<file path="src/rtl/spi_pixel_rx.sv">
// rtl/spi_pixel_rx.sv - SPI slave (mode 0) pixel receiver with address tagging and pixel FIFO.
// Define SPI_PIXEL_RX_RGB565_EN for 2-byte RGB565 pixels (default: 3-byte RGB888).
module spi_pixel_rx #(
  parameter int FIFO_DEPTH   = 16,
  parameter int ADDR_W       = 19,
  parameter int FRAME_PIXELS = 384000
) (
  input  logic              clock_clk,
  input  logic              reset_reset,
  input  logic              iSPI_CLK,
  input  logic              iSPI_CS,
  input  logic              iSPI_MOSI,
  output logic              oSPI_MISO,
  output logic              oPix_valid,
  input  logic              iPix_ready,
  output logic [23:0]       oPix_data,
  output logic [ADDR_W-1:0] oPix_addr,
  output logic              oFrame_done,
  output logic              oOverflow
);

  localparam int PW = $clog2(FIFO_DEPTH);
  localparam int CW = PW + 1;
  localparam int DW = 24 + ADDR_W;
`ifdef SPI_PIXEL_RX_RGB565_EN
  localparam logic [1:0] LAST_BYTE = 2'd1;
  localparam int         ACC_W     = 8;
`else
  localparam logic [1:0] LAST_BYTE = 2'd2;
  localparam int         ACC_W     = 16;
`endif
  localparam logic [PW-1:0]     PTR_ONE   = 1;
  localparam logic [CW-1:0]     CNT_ONE   = 1;
  localparam logic [ADDR_W-1:0] ADDR_ONE  = 1;
  localparam logic [ADDR_W-1:0] ADDR_LAST = ADDR_W'(FRAME_PIXELS - 1);
  localparam logic [CW-1:0]     CNT_FULL  = CW'(FIFO_DEPTH);

  typedef enum logic {IDLE, SHIFT} state_t;
  state_t state_q, state_d;

  logic sclk_meta, sclk_s, sclk_prev;
  logic cs_meta, cs_s, cs_prev;
  logic mosi_meta, mosi_s;

  always_ff @(posedge clock_clk or posedge reset_reset) begin
    if (reset_reset) begin
      sclk_meta <= 1'b0; sclk_s <= 1'b0; sclk_prev <= 1'b0;
      cs_meta   <= 1'b0; cs_s   <= 1'b0; cs_prev   <= 1'b0;
      mosi_meta <= 1'b0; mosi_s <= 1'b0;
    end else begin
      sclk_meta <= iSPI_CLK;  sclk_s <= sclk_meta; sclk_prev <= sclk_s;
      cs_meta   <= iSPI_CS;   cs_s   <= cs_meta;   cs_prev   <= cs_s;
      mosi_meta <= iSPI_MOSI; mosi_s <= mosi_meta;
    end
  end

  logic sclk_rise, sclk_fall, cs_fall, shifting;
  assign sclk_rise = sclk_s & ~sclk_prev;
  assign sclk_fall = ~sclk_s & sclk_prev;
  // Synchronizers reset to 0, so a CS held low across reset release is not a falling edge.
  assign cs_fall   = cs_prev & ~cs_s;
  assign shifting  = (state_q == SHIFT) & ~cs_s;

  always_ff @(posedge clock_clk or posedge reset_reset) begin
    if (reset_reset) state_q <= IDLE;
    else             state_q <= state_d;
  end

  always_comb begin
    state_d = state_q;
    case (state_q)
      IDLE:    if (cs_fall) state_d = SHIFT;
      SHIFT:   if (cs_s)    state_d = IDLE;
      default: state_d = IDLE;
    endcase
  end

  logic [2:0]       bit_cnt;
  logic [6:0]       bit_sr;
  logic [1:0]       byte_cnt;
  logic [ACC_W-1:0] acc;
  logic             push_req;
  logic [23:0]      push_data;
  logic [7:0]       new_byte;
  logic [23:0]      pixel_next;

  assign new_byte = {bit_sr, mosi_s};

`ifdef SPI_PIXEL_RX_RGB565_EN
  logic [4:0] r5, b5;
  logic [5:0] g6;
  assign r5 = acc[7:3];
  assign g6 = {acc[2:0], new_byte[7:5]};
  assign b5 = new_byte[4:0];
  assign pixel_next = {r5, r5[4:2], g6, g6[5:4], b5, b5[4:2]};
`else
  assign pixel_next = {acc, new_byte};
`endif

  always_ff @(posedge clock_clk or posedge reset_reset) begin
    if (reset_reset) begin
      bit_cnt   <= '0;
      bit_sr    <= '0;
      byte_cnt  <= '0;
      acc       <= '0;
      push_req  <= 1'b0;
      push_data <= '0;
    end else begin
      push_req <= 1'b0;
      if ((state_q == SHIFT) && cs_s) begin
        bit_cnt  <= '0;
        byte_cnt <= '0;
      end else if (shifting && sclk_rise) begin
        bit_cnt <= bit_cnt + 3'd1;
        bit_sr  <= new_byte[6:0];
        if (bit_cnt == 3'd7) begin
          acc <= ACC_W'({acc, new_byte});
          if (byte_cnt == LAST_BYTE) begin
            byte_cnt  <= '0;
            push_req  <= 1'b1;
            push_data <= pixel_next;
          end else begin
            byte_cnt <= byte_cnt + 2'd1;
          end
        end
      end
    end
  end

  logic [DW-1:0]     mem [FIFO_DEPTH];
  logic [PW-1:0]     wr_ptr, rd_ptr;
  logic [CW-1:0]     count;
  logic [ADDR_W-1:0] addr_q;
  logic              overflow_q, full, pop, push_ok, last_addr;

  assign full      = (count == CNT_FULL);
  assign pop       = oPix_valid & iPix_ready;
  // A full FIFO still takes the pixel when the head leaves in the same cycle.
  assign push_ok   = push_req & (~full | pop);
  assign last_addr = (addr_q == ADDR_LAST);

  assign oPix_valid  = (count != '0);
  assign {oPix_data, oPix_addr} = oPix_valid ? mem[rd_ptr] : '0;
  assign oFrame_done = push_ok & last_addr;
  assign oOverflow   = overflow_q;

  always_ff @(posedge clock_clk) begin
    if (push_ok) mem[wr_ptr] <= {push_data, addr_q};
  end

  always_ff @(posedge clock_clk or posedge reset_reset) begin
    if (reset_reset) begin
      wr_ptr     <= '0;
      rd_ptr     <= '0;
      count      <= '0;
      addr_q     <= '0;
      overflow_q <= 1'b0;
    end else begin
      if (push_ok) begin
        wr_ptr <= wr_ptr + PTR_ONE;
        addr_q <= last_addr ? '0 : addr_q + ADDR_ONE;
      end
      if (pop) rd_ptr <= rd_ptr + PTR_ONE;
      if (push_ok && !pop)      count <= count + CNT_ONE;
      else if (!push_ok && pop) count <= count - CNT_ONE;
      if (push_req && !push_ok) overflow_q <= 1'b1;
    end
  end

  logic [7:0] status_now, status_q;
  logic       miso_q;
  assign status_now = {overflow_q, full, 6'b0};
  assign oSPI_MISO  = miso_q;

  // Status is snapshotted at each byte start; bit_cnt==0 on a falling edge means a new byte begins.
  always_ff @(posedge clock_clk or posedge reset_reset) begin
    if (reset_reset) begin
      status_q <= '0;
      miso_q   <= 1'b0;
    end else if (state_q == IDLE) begin
      if (cs_fall) begin
        status_q <= status_now;
        miso_q   <= status_now[7];
      end else begin
        miso_q <= 1'b0;
      end
    end else if (cs_s) begin
      miso_q <= 1'b0;
    end else if (sclk_fall) begin
      if (bit_cnt == 3'd0) begin
        status_q <= status_now;
        miso_q   <= status_now[7];
      end else begin
        miso_q <= status_q[3'd7 - bit_cnt];
      end
    end
  end

endmodule
</file>
<file path="config.mk">
export PLATFORM = ihp-sg13g2
export DESIGN_NAME = spi_pixel_rx
export DESIGN_NICKNAME = d
export VERILOG_FILES = /design/src/rtl/spi_pixel_rx.sv
export SDC_FILE = /design/constraint.sdc
export NUM_CORES = 1
export LEC_CHECK = 0
export ABC_AREA = 1
export BUFFER_PORTS_ARGS = -buffer_cell sg13g2_buf_2
export CORE_UTILIZATION = 60
export CTS_CLUSTER_DIAMETER = 30
export DETAILED_ROUTE_END_ITERATION = 16
export PLACE_DENSITY = 0.83
export REMOVE_ABC_BUFFERS = 1
export SKIP_LAST_GASP = 1
export SYNTH_ARGS = -nofsm -noshare
export SYNTH_HDL_FRONTEND = slang
export SYNTH_SLANG_ARGS = --single-unit
</file>
<file path="constraint.sdc">
create_clock -name clock_clk -period 3.1 [get_ports clock_clk]
set_clock_uncertainty 0.15 [all_clocks]
set_input_delay 0.465 -clock clock_clk [delete_from_list [all_inputs] [get_ports clock_clk]]
set_output_delay 0.465 -clock clock_clk [all_outputs]
set_load 0.02 [all_outputs]
</file>
**Yosys cells after proc, flatten, opt, wreduce, memory -nomap -nowiden**

Memories as Yosys holds them, arrays and structs flattened.
Cells that the tools add are included.
W data, S select, Z words.

- Bits in writable memories: 688
- Memories: 1
- Logic and storage cells: 103
- Bits in registers: 104
- Input bits: 6

Memories:

| memory | depth | width | rd ports | clocked after Yosys merged registers in | wr ports | line | RTL |
|---|---|---|---|---|---|---|---|
| mem | 16 | 43 | 1 | 0 | 1 | 130 | `logic [DW-1:0] mem [FIFO_DEPTH];` |

- $add $sub $neg: 8
- Mux-type cells: 31
- Reductions and logical operators: 18
- Bitwise operators: 14
- Equality and inequality tests: 8
- Magnitude comparators: 1

Operators with widths:

| cell | number |
|---|---|
| $mux W43 | 1 |
| $mux W8 | 5 |
| $add A19 B1 Y19 const B | 1 |
| $eq A19 B19 Y1 const B | 1 |
| $mux W19 | 1 |
| $mux W1 | 14 |
| $mux W5 | 2 |
| $add A4 B1 Y4 const B | 2 |
| $mux W2 | 4 |
| $reduce_and A4 Y1 | 2 |
| $reduce_bool A2 Y1 | 4 |
| $and A1 B1 Y1 | 7 |
| $mux W3 | 2 |
| $not A1 Y1 | 6 |
| $add A5 B1 Y5 const B | 1 |
| $eq A5 B5 Y1 const B | 1 |
| $logic_and A1 B1 Y1 | 5 |
| $reduce_bool A5 Y1 | 1 |
| $sub A5 B1 Y5 const B | 1 |
| $lt A3 B4 Y1 const B | 1 |
| $ne A2 B1 Y1 const B | 2 |
| $reduce_and A2 Y1 | 2 |
| $add A3 B1 Y3 const B | 1 |
| $bmux W1 S3 | 1 |
| 11 further kinds | 12 |

**Longest topological paths before layout**

Gate-level depths: netlist of the first run.

- Depth after elaboration: 8
- Depth in mapped cells: 14
- Gate-level depth less buffers: 13

**Worst setup path after synthesis of the first run**

No wires, ideal clock.

- Kind: input port to output port
- Start point: input iPix_ready
- End point: output oFrame_done
- Data required time: 2,485 ps
- Cell stages on the path: 9
- Path slack: 1,371 ps
- Arrival: 1,114 ps
- Path through: inv_1 nand4_1 nand2_1 buf_2 nor2_2 nand2_2 nor2_2 nand2_2 nor2_2

- Cells in the longest elaborated chain, start to end: 4

RTL lines:

| element | line | RTL |
|---|---|---|
| start: declaration | 15 | `input logic iPix_ready,` |
| $and A1 B1 Y1 | 137 | `assign pop = oPix_valid & iPix_ready;` |
| $or A1 B1 Y1 | 139 | `assign push_ok = push_req & (~full \| pop);` |
| $and A1 B1 Y1 | 139 |  |
| $and A1 B1 Y1 | 144 | `assign oFrame_done = push_ok & last_addr;` |
| end: declaration | 18 | `output logic oFrame_done,` |

Every way passes these cells.

**Worst setup path after layout of the first run**

- Start point: register rd_ptr[0]
- End point: output oPix_data[2]

- Cells in the longest elaborated chain, start to end: 2

RTL lines:

| element | line | RTL |
|---|---|---|
| start: declaration | 131 | `logic [PW-1:0] wr_ptr, rd_ptr;` |
| start signal: assignment | 163 | `if (pop) rd_ptr <= rd_ptr + PTR_ONE;` |
| $mem_v2 Z16 W43 | n/a |  |
| $mux W43 | 143 | `assign {oPix_data, oPix_addr} = oPix_valid ? mem[rd_ptr] : '0;` |
| end: declaration | 16 | `output logic [23:0] oPix_data,` |

Every way passes these cells.

==> results of run 1 <==
[where the power goes]
group	internal, W	total [W]	switching, W
sequential	0.0138	0.0139	0.0000705
clock	0.0131	0.0179	0.00483
combinational	0.00169	0.00562	0.00393
total	0.0286	0.0375	0.00883
[how the worst max path moves through the flow]
stage                     slack, ns       endpoint        from  cells past startpoint
after floorplan               -3.48  oPix_addr[16]   rd_ptr[1]                      6
after global placement         0.61      mem[8][9]  iPix_ready                     11
after detailed placement       0.57     mem[8][16]  iPix_ready                     11
after CTS                      0.14  oPix_data[11]   rd_ptr[0]                     11
after global routing        -0.0006  oPix_data[23]   rd_ptr[0]                     11
final                          0.13   oPix_data[2]   rd_ptr[0]                     10
[layout make-up]
cell class | instances | area (um2) | area share (%)
clock buffer | 293 | 12570 | 14.69
clock inverter | 106 | 778.4 | 0.9096
inverter | 92 | 520.7 | 0.6085
multi-input combinational | 2733 | 23600 | 27.58
sequential | 785 | 38460 | 44.94
tie | 688 | 4993 | 5.835
timing repair buffer | 606 | 4654 | 5.439
[repair_timing]
| action | in CTS | in global routing |
|---|---|---|
| setup endpoints to repair | 0 | 1 |
| endpoints found under the hold margin | 3 | 0 |
| hold buffers | 3 | 0 |
| resized for setup | 0 | 1 |
[synth_stat cells, drive strengths merged]
cell type / n / share of area [%]
nor3: 20 / 0.39
a21o: 3 / 0.058
inv: 92 / 0.79
xnor2: 19 / 0.42
nand3b: 3 / 0.058
a221oi: 2 / 0.044
dfrbpq: 785 / 59
nor2: 41 / 0.50
nor4: 5 / 0.083
a22oi: 64 / 1.1
a21oi: 173 / 2.4
nand4: 7 / 0.12
nand2: 872 / 9.7
o21ai: 737 / 10
buf: 364 / 4.7
tiehi: 1 / 0.011
mux2: 5 / 0.14
nand2b: 338 / 4.7
nand3: 428 / 5.9
nor2b: 15 / 0.22
and3: 1 / 0.019
[critical path, stage by stage (launching register included)]
cell and delay, ns:
dfrbpq_1 0.28, nand2_1 0.22, inv_1 0.27, buf_4 0.21
buf_1 0.20, buf_1 0.23, a22oi_1 0.11, nand3_1 0.06
nand3_1 0.10, a21oi_1 0.12, buf_2 0.14
[per-layer routing]
layer   up-vias  share of wire [%]  global-route usage, %
Metal1    15800                  -                      -
Metal2    16360                 49                  40.31
Metal3     2529                 40                  22.99
Metal4       75                 10                  1.795
Metal5        -               0.31                0.05658
[state kept, by name, indices dropped and copies added (netlist names), 2 cells and up]
| register | count |
|---|---|
| acc | 16 |
| addr_q | 19 |
| bit_cnt | 3 |
| bit_sr | 7 |
| byte_cnt | 2 |
| count | 5 |
| mem | 688 |
| push_data | 24 |
| rd_ptr | 4 |
| wr_ptr | 4 |
[metrics by stage]
| stage | cells | total power, W | hold slack, ns | area [um2] | setup TNS (ns) |
|---|---|---|---|---|---|
| final | 5303 | 0.03747 | 0.04198 | 85570 | 0 |
| after global placement | 4901 | 0.01915 | 0.03494 | 72170 | 0 |
| after floorplan | 4298 | 0.01771 | 0.03358 | 67560 | -149.58 |
| after global routing | 5303 | 0.03839 | 0.05212 | 85570 | -0.0009555 |
| after detailed placement | 4901 | 0.01924 | 0.03658 | 72170 | 0 |
| after CTS | 5303 | 0.03728 | 0.04902 | 85570 | 0 |
[cell families (layout without fill, tap and decap cells)]
group | after synthesis | after routing
flip-flops | 785 | 785
buffers and inverters | 456 | 1097
AND/OR/NAND/NOR | 1730 | 1730
XOR/XNOR | 19 | 19
AO/OA/AOI/OAI | 979 | 979
multiplexers | 5 | 5
other | 1 | 688
==> flow_summary.yaml, run 1 <==
status:
  status: "finished with violations"
  violations: "max-fanout violations"
detailed_routing:
  drc: 0
  dr.pass1.iters: 7
  ant_nets: 0
  vias: 34770
  drt_wl_total_um: 165300
  route.metal4.wl_um: 17320
  drt_iter0_drc: 2968
  drt-metal2-wl_um: 81000
  metal3_length_um: 66490
  wl_per_cell_um: 31.17
  viasPerCell: 6.557
floorplanning:
  core_area_mm2: 0.1086
  dieArea_mm2: 0.1338
  rows: 87
  die_w_um: 365.8
  tapCellCount: 0
  die_h_um: 365.8
  ios: 53
  start_util_pct: 60.46
setup_path:
  worst_ep_arrival_time_ns: 2.36
  rrSetupSlack_ns: 0.65
  worstPathRequired_ns: 2.48
  worstSetupPathType: "register to primary output"
  rr_endpoint: "push_data[11]"
  endpoint_kind: "primary output"
  worstPathMaxFanout: 8
  worstReg2RegStart: "state_q"
  rr_worst_depth: 13
  crit_path_start_kind: "register"
synthesis:
  avgSynthCellArea_um2: 16.52
  synthMuxAreaShare_pct: 0.1382
  syn_inst: 3975
  post_synth_xor_area_fraction_pct: 0.4200
  synth-simple-area-share_pct: 21.63
  ys_types: 32
  ys_seq_area_share_pct: 58.57
  syn-cell-area_mm2: 0.06566
  synth-seq-cells: 785
  synth_comb_area_leader: "simple AND/OR/NAND/NOR gates"
  synth_compound_area_share_pct: 13.74
  ys_warn_count: 1
timing:
  hold_violations: 0
  layout_setup_ws_ns: 0.1297
  relSlewSlack_pct: 81.19
  rsz0062_at_grt: "yes"
  min_period_ns: 2.970
  fmax_mhz: 336.7
  drv_fanout: 1
  worst_pin_slew_ns: 0.4717
  finalSetupViolCount: 0
  drv_slew: 0
  period_share_pct: 95.82
cts:
  numCtsBuffers: 245
  clkTransAtPathRegs_ns: 0.02
  postCtsSetupRepairBufs: 0
  clk_latency_ns: 0.42
  clock-sinks: 785
  cts_buffer_depth: 4
  cts_tree: "built"
  h-tree-depth: 5
  clock-root-buffer: "buf_16"
placed_design:
  dp_hpwl_um: 100100
  port_buffers: 52
  gp_congestion: 0.4613
  dp_slack_ns: 0.5695
layout:
  nFillCells: 3618
  layout_common_cells: "nand2_1 (867), dfrbpq_1 (785), o21ai_1 (737)"
  diodes: 0
  layout.nets: 5157
  fin_util_pct: 78.79
  area.growth.synth_to_final_pct: 30.32
  drive_above_1_share_pct: 9.259
  final_common_cell: "nand2_1"
global_routing:
  grt_pass1_wl_um: 250500
  grt_start_max_net_pins: 17
  grt_use_total_pct: 15.84
  grt_pass1_vias: 33210
  antenna_found_initial: 0
  grt_overflow: 0
power_and_ir_drop:
  powerDensity_mw_per_mm2: 437.8
  p_leak_nw: 2249
  peakVddDrop_mv: 46.90
job:
  maxCapViolations: 0
min_path:
  min_path_type: "register to register"
  hold-path-endpoint: "mosi_s"
  hold_start: "mosi_meta"
  whs_path_depth: 0
No activity file was read; power rests on OpenSTA's default activity.
==> run 2, diff against run 1 <==
--- a/config.mk
+++ b/config.mk
@@ -10,7 +10,7 @@
 export CORE_UTILIZATION = 60
 export CTS_CLUSTER_DIAMETER = 30
 export DETAILED_ROUTE_END_ITERATION = 16
-export PLACE_DENSITY = 0.83
+export PLACE_DENSITY = 0.8
 export REMOVE_ABC_BUFFERS = 1
 export SKIP_LAST_GASP = 1
 export SYNTH_ARGS = -nofsm -noshare
==> flow_summary.yaml, run 2 (same netlist as run 1, synthesis figures left out) <==
layout:
  largest_reg_flops: 688
  final_common_cell: "nand2_1"
  regMostFlops: "mem"
  area.growth.synth_to_final_pct: 30.53
  reg_top3: "mem (688), push_data (24), addr_q (19)"
  diodes: 0
  fin_util_pct: 78.92
  layout.nets: 5174
  layout_common_cells: "nand2_1 (867), dfrbpq_1 (785), o21ai_1 (737)"
  drive_above_1_share_pct: 9.366
detailed_routing:
  drt-metal2-wl_um: 76470
  drt_iter0_drc: 2669
  route.metal4.wl_um: 12540
  viasPerCell: 6.217
  metal3_length_um: 65210
  wl_per_cell_um: 29.07
  drc: 0
  drt_wl_total_um: 154500
  ant_nets: 0
  vias: 33060
  dr.pass1.iters: 5
cts:
  clock-sinks: 785
  h-tree-depth: 5
  clk_latency_ns: 0.42
  cts_buffer_depth: 4
  numCtsBuffers: 245
  clkTransAtPathRegs_ns: 0.02
  clock-root-buffer: "buf_16"
  cts_tree: "built"
setup_path:
  cp_common_cell: "buf_1"
  cp_top_family: "buffers and inverters"
  max_stage_delay_ns: 0.28
  worstPathMaxFanout: 8
  worstPathRequired_ns: 2.48
  path_cells: "buf_1 > buf_2 > buf_1 > buf_1 > buf_1 > nand2b_1 > nand3_1 > nand3_1 > nand3_1 > a21oi_1 > buf_2"
  endpoint_kind: "primary output"
  worstSetupPathType: "register to primary output"
  crit_path_start_kind: "register"
  path_buf_inv: 6
  worst_path_max_delay_cell: "dfrbpq_1"
  worst_ep_arrival_time_ns: 2.27
floorplanning:
  start_util_pct: 60.46
  die_w_um: 365.8
  dieArea_mm2: 0.1338
  rows: 87
  core_area_mm2: 0.1086
  tapCellCount: 0
  die_h_um: 365.8
  ios: 53
timing:
  rsz0062_at_grt: "no"
  tns_ns: 0
  fmax_mhz: 347.2
  drv_fanout: 1
  period_share_pct: 92.90
  whs_ns: 0.04189
  drv_slew: 0
  min_period_ns: 2.880
  worst_pin_slew_ns: 0.6508
  layout_setup_ws_ns: 0.2200
  relSlewSlack_pct: 74.05
  finalSetupViolCount: 0
  hold_violations: 0
placed_design:
  dp_hpwl_um: 101800
  gp_congestion: 0.4663
  port_buffers: 52
  dp_slack_ns: 0.5739
global_routing:
  grt_use_total_pct: 14.82
  grt_start_max_net_pins: 17
  grt_pass1_wl_um: 234000
  grt_pass1_vias: 31980
  antenna_found_initial: 0
  grt.busiest_layer: "Metal2"
  grtUsagemetal4_pct: 1.200
  gr-usage-metal3_pct: 22.68
  grt_overflow: 0
  use_metal2_pct: 36.72
power_and_ir_drop:
  powerDensity_mw_per_mm2: 434.5
  p_leak_nw: 2206
  peakVddDrop_mv: 19.30
min_path:
  min_path_type: "register to register"
status:
  status: "finished with violations"
  violations: "max-fanout violations"
job:
  maxCapViolations: 0
-- run 2: path summary, 6_finish.rpt --
check / startpoint / end / slack (ns) / cells after the start
min in group asynchronous: reset_reset / cs_meta / 0.19 / 2
min: cs_meta / cs_s / 0.04 / 0
min reg2reg: cs_meta / cs_s / 0.04 / 0
max in group asynchronous: reset_reset / addr_q[5] / 1.86 / 5
max reg2reg: state_q / push_data[14] / 0.62 / 12
max: rd_ptr[0] / oPix_data[8] / 0.22 / 11
-- run 2: what timing repair did --
item	4_1_cts	5_1_grt
setup endpoints to repair	0	25
hold endpoints to repair	3	0
setup buffers	0	0
resized for setup	0	5
hold buffers	3	0
-- run 2: through the flow --
stage | instance area, um2 | power (W) | instances
after floorplan | 67560 | 0.01771 | 4298
after global placement | 72340 | 0.01915 | 4918
after detailed placement | 72340 | 0.01925 | 4918
after CTS | 85700 | 0.03711 | 5317
after global routing | 85710 | 0.03821 | 5317
final | 85710 | 0.03724 | 5317
-- run 2: layout make-up --
class                           instances  area (um2)
Fill cell                            3812       22890
Timing Repair Buffer                  623        4832
Sequential cell                       785       38460
Clock inverter                         99       731.2
Clock buffer                          297       12580
Tie cell                              688        4993
Inverter                               92       520.7
Multi-Input combinational cell       2733       23600
-- run 2: power by group --
group / total [W] / internal (W) / switching [W]
Clock: 0.0178 / 0.0131 / 0.00471
Combinational: 0.00551 / 0.00173 / 0.00378
Sequential: 0.0139 / 0.0138 / 0.0000816
Total: 0.0372 / 0.0287 / 0.00857
-- run 2: per-layer routing --
metal | share of wire, % | vias to the layer above
Metal5 | 0.21 | -
Metal4 | 8.1 | 36
Metal3 | 42 | 1771
Metal2 | 49 | 15410
Metal1 | - | 15840
==> run 3, diff against run 2 <==
==> constraint.sdc (replaced) <==
create_clock -name clock_clk -period 3.6 [get_ports clock_clk]
set_clock_uncertainty 0.15 [all_clocks]
set_input_delay 0.54 -clock clock_clk [delete_from_list [all_inputs] [get_ports clock_clk]]
set_output_delay 0.54 -clock clock_clk [all_outputs]
set_load 0.02 [all_outputs]
==> flow_summary.yaml, run 3 (same netlist as run 1, synthesis figures left out) <==
status:
  status: "finished with violations"
  violations: "max-fanout violations"
cts:
  numCtsBuffers: 252
  clk_latency_ns: 0.42
  cts_buffer_depth: 4
  postCtsResizedCells: 0
  clkTransAtPathRegs_ns: 0.02
  clock-sinks: 785
  h-tree-depth: 5
  cts_tree: "built"
  clock-root-buffer: "buf_16"
  postCtsSetupRepairBufs: 0
placed_design:
  dp_slack_ns: 0.9043
  gp_congestion: 0.4720
  dp_hpwl_um: 99460
  port_buffers: 52
timing:
  drv_fanout: 1
  finalSetupViolCount: 0
  rsz0062_at_grt: "no"
  min_period_ns: 3.209
  layout_setup_ws_ns: 0.3912
  period_share_pct: 89.13
  relSlewSlack_pct: 74.18
  fmax_mhz: 311.6
  hold_violations: 0
  drv_slew: 0
  worst_pin_slew_ns: 0.6473
setup_path:
  path_buf_inv: 8
  worst_path_max_delay_cell: "dfrbpq_1"
  worstSetupPathType: "register to primary output"
  rrSetupSlack_ns: 0.85
  cp_top_family: "buffers and inverters"
  path_cells: "buf_1 > buf_1 > inv_1 > buf_1 > buf_1 > buf_1 > buf_1 > nand2b_1 > nand3_1 > nand3_1 > nand3_1 > a21oi_1 > buf_2"
  endpoint_kind: "primary output"
  worstPathRequired_ns: 2.91
  cp_common_cell: "buf_1"
  max_stage_delay_ns: 0.24
  worstPathMaxFanout: 8
  worst_ep_arrival_time_ns: 2.52
  crit_path_start_kind: "register"
global_routing:
  grt_start_max_net_pins: 17
  grt_overflow: 0
  grt_pass1_wl_um: 233900
  grt_pass1_vias: 32200
  grt_use_total_pct: 14.70
  antenna_found_initial: 0
layout:
  area.growth.synth_to_final_pct: 31.11
  final_common_cell: "nand2_1"
  diodes: 0
  drive_above_1_share_pct: 9.154
  layout_common_cells: "nand2_1 (867), dfrbpq_1 (785), o21ai_1 (737)"
  reg_top3: "mem (688), push_data (24), addr_q (19)"
  layout.nets: 5146
  regMostFlops: "mem"
  largest_reg_flops: 688
floorplanning:
  dieArea_mm2: 0.1338
  core_area_mm2: 0.1086
  start_util_pct: 60.46
  tapCellCount: 0
  rows: 87
  die_h_um: 365.8
  die_w_um: 365.8
  ios: 53
power_and_ir_drop:
  peakVddDrop_mv: 11.27
  powerDensity_mw_per_mm2: 380.4
  p_leak_nw: 2189
  power_w: 0.03275
detailed_routing:
  metal3_length_um: 62820
  ant_nets: 0
  wl_per_cell_um: 28.85
  drt-metal2-wl_um: 77400
  vias: 33220
  dr.pass1.iters: 5
  drt_iter0_drc: 2555
  drt_wl_total_um: 153100
  viasPerCell: 6.257
  drc: 0
  route.metal4.wl_um: 12210
job:
  maxCapViolations: 0
min_path:
  min_path_type: "register to register"
[run 3: cell count changes in the layout (fill, tap and decap cells not counted)]
cell,change
buf_2,-27
buf_16,+15
inv_4,+5
buf_4,-4
buf_8,-4
inv_1,+4
inv_2,+3
[run 3: layout make-up]
cell class / count / area, um2
Sequential cell: 785 / 38460
Multi-Input combinational cell: 2733 / 23600
Fill cell: 3793 / 22510
Clock buffer: 312 / 13260
Tie cell: 688 / 4993
Timing Repair Buffer: 588 / 4434
Clock inverter: 111 / 831.0
Inverter: 92 / 518.9
[run 3: where the power goes]
| part | internal (W) | total (W) | switching (W) |
|---|---|---|---|
| Combinational | 0.00141 | 0.00468 | 0.00326 |
| Sequential | 0.0119 | 0.0120 | 0.0000560 |
| Clock | 0.0119 | 0.0161 | 0.00421 |
| Total | 0.0252 | 0.0328 | 0.00753 |
[run 3: metal layers]
| metal | track usage, % | vias to the layer above | part of all wire, % |
|---|---|---|---|
| Metal1 | - | 15780 | - |
| Metal5 | 0.09258 | - | 0.46 |
| Metal4 | 0.9731 | 68 | 8.0 |
| Metal2 | 37.27 | 15540 | 51 |
| Metal3 | 21.96 | 1830 | 41 |
[run 3: final timing paths]
check / depth (start not counted) / start / end
max reg2reg: 12 / state_q / push_data[14]
max: 13 / rd_ptr[0] / oPix_data[22]
min reg2reg: 0 / sclk_meta / sclk_s
max in group asynchronous: 6 / reset_reset / bit_cnt[2]
min in group asynchronous: 2 / reset_reset / addr_q[14]
min: 0 / sclk_meta / sclk_s
[run 3: metrics by stage]
stage,setup TNS [ns],util [%],cell area (um2),instances,hold slack [ns]
2_1_floorplan,-126.07,-,67560,4298,0.03358
3_3_place_gp,0,66.25,71950,4883,0.03403
3_5_place_dp,0,66.25,71950,4883,0.03548
4_1_cts,0,79.23,86040,5306,0.001602
5_1_grt,0,79.27,86090,5309,0.04237
6_report,0,79.27,86090,5309,0.04035
[run 3: what timing repair did]
item,CTS,global route
hold buffers,0,3
hold endpoints to repair,0,3
setup endpoints to repair,0,0
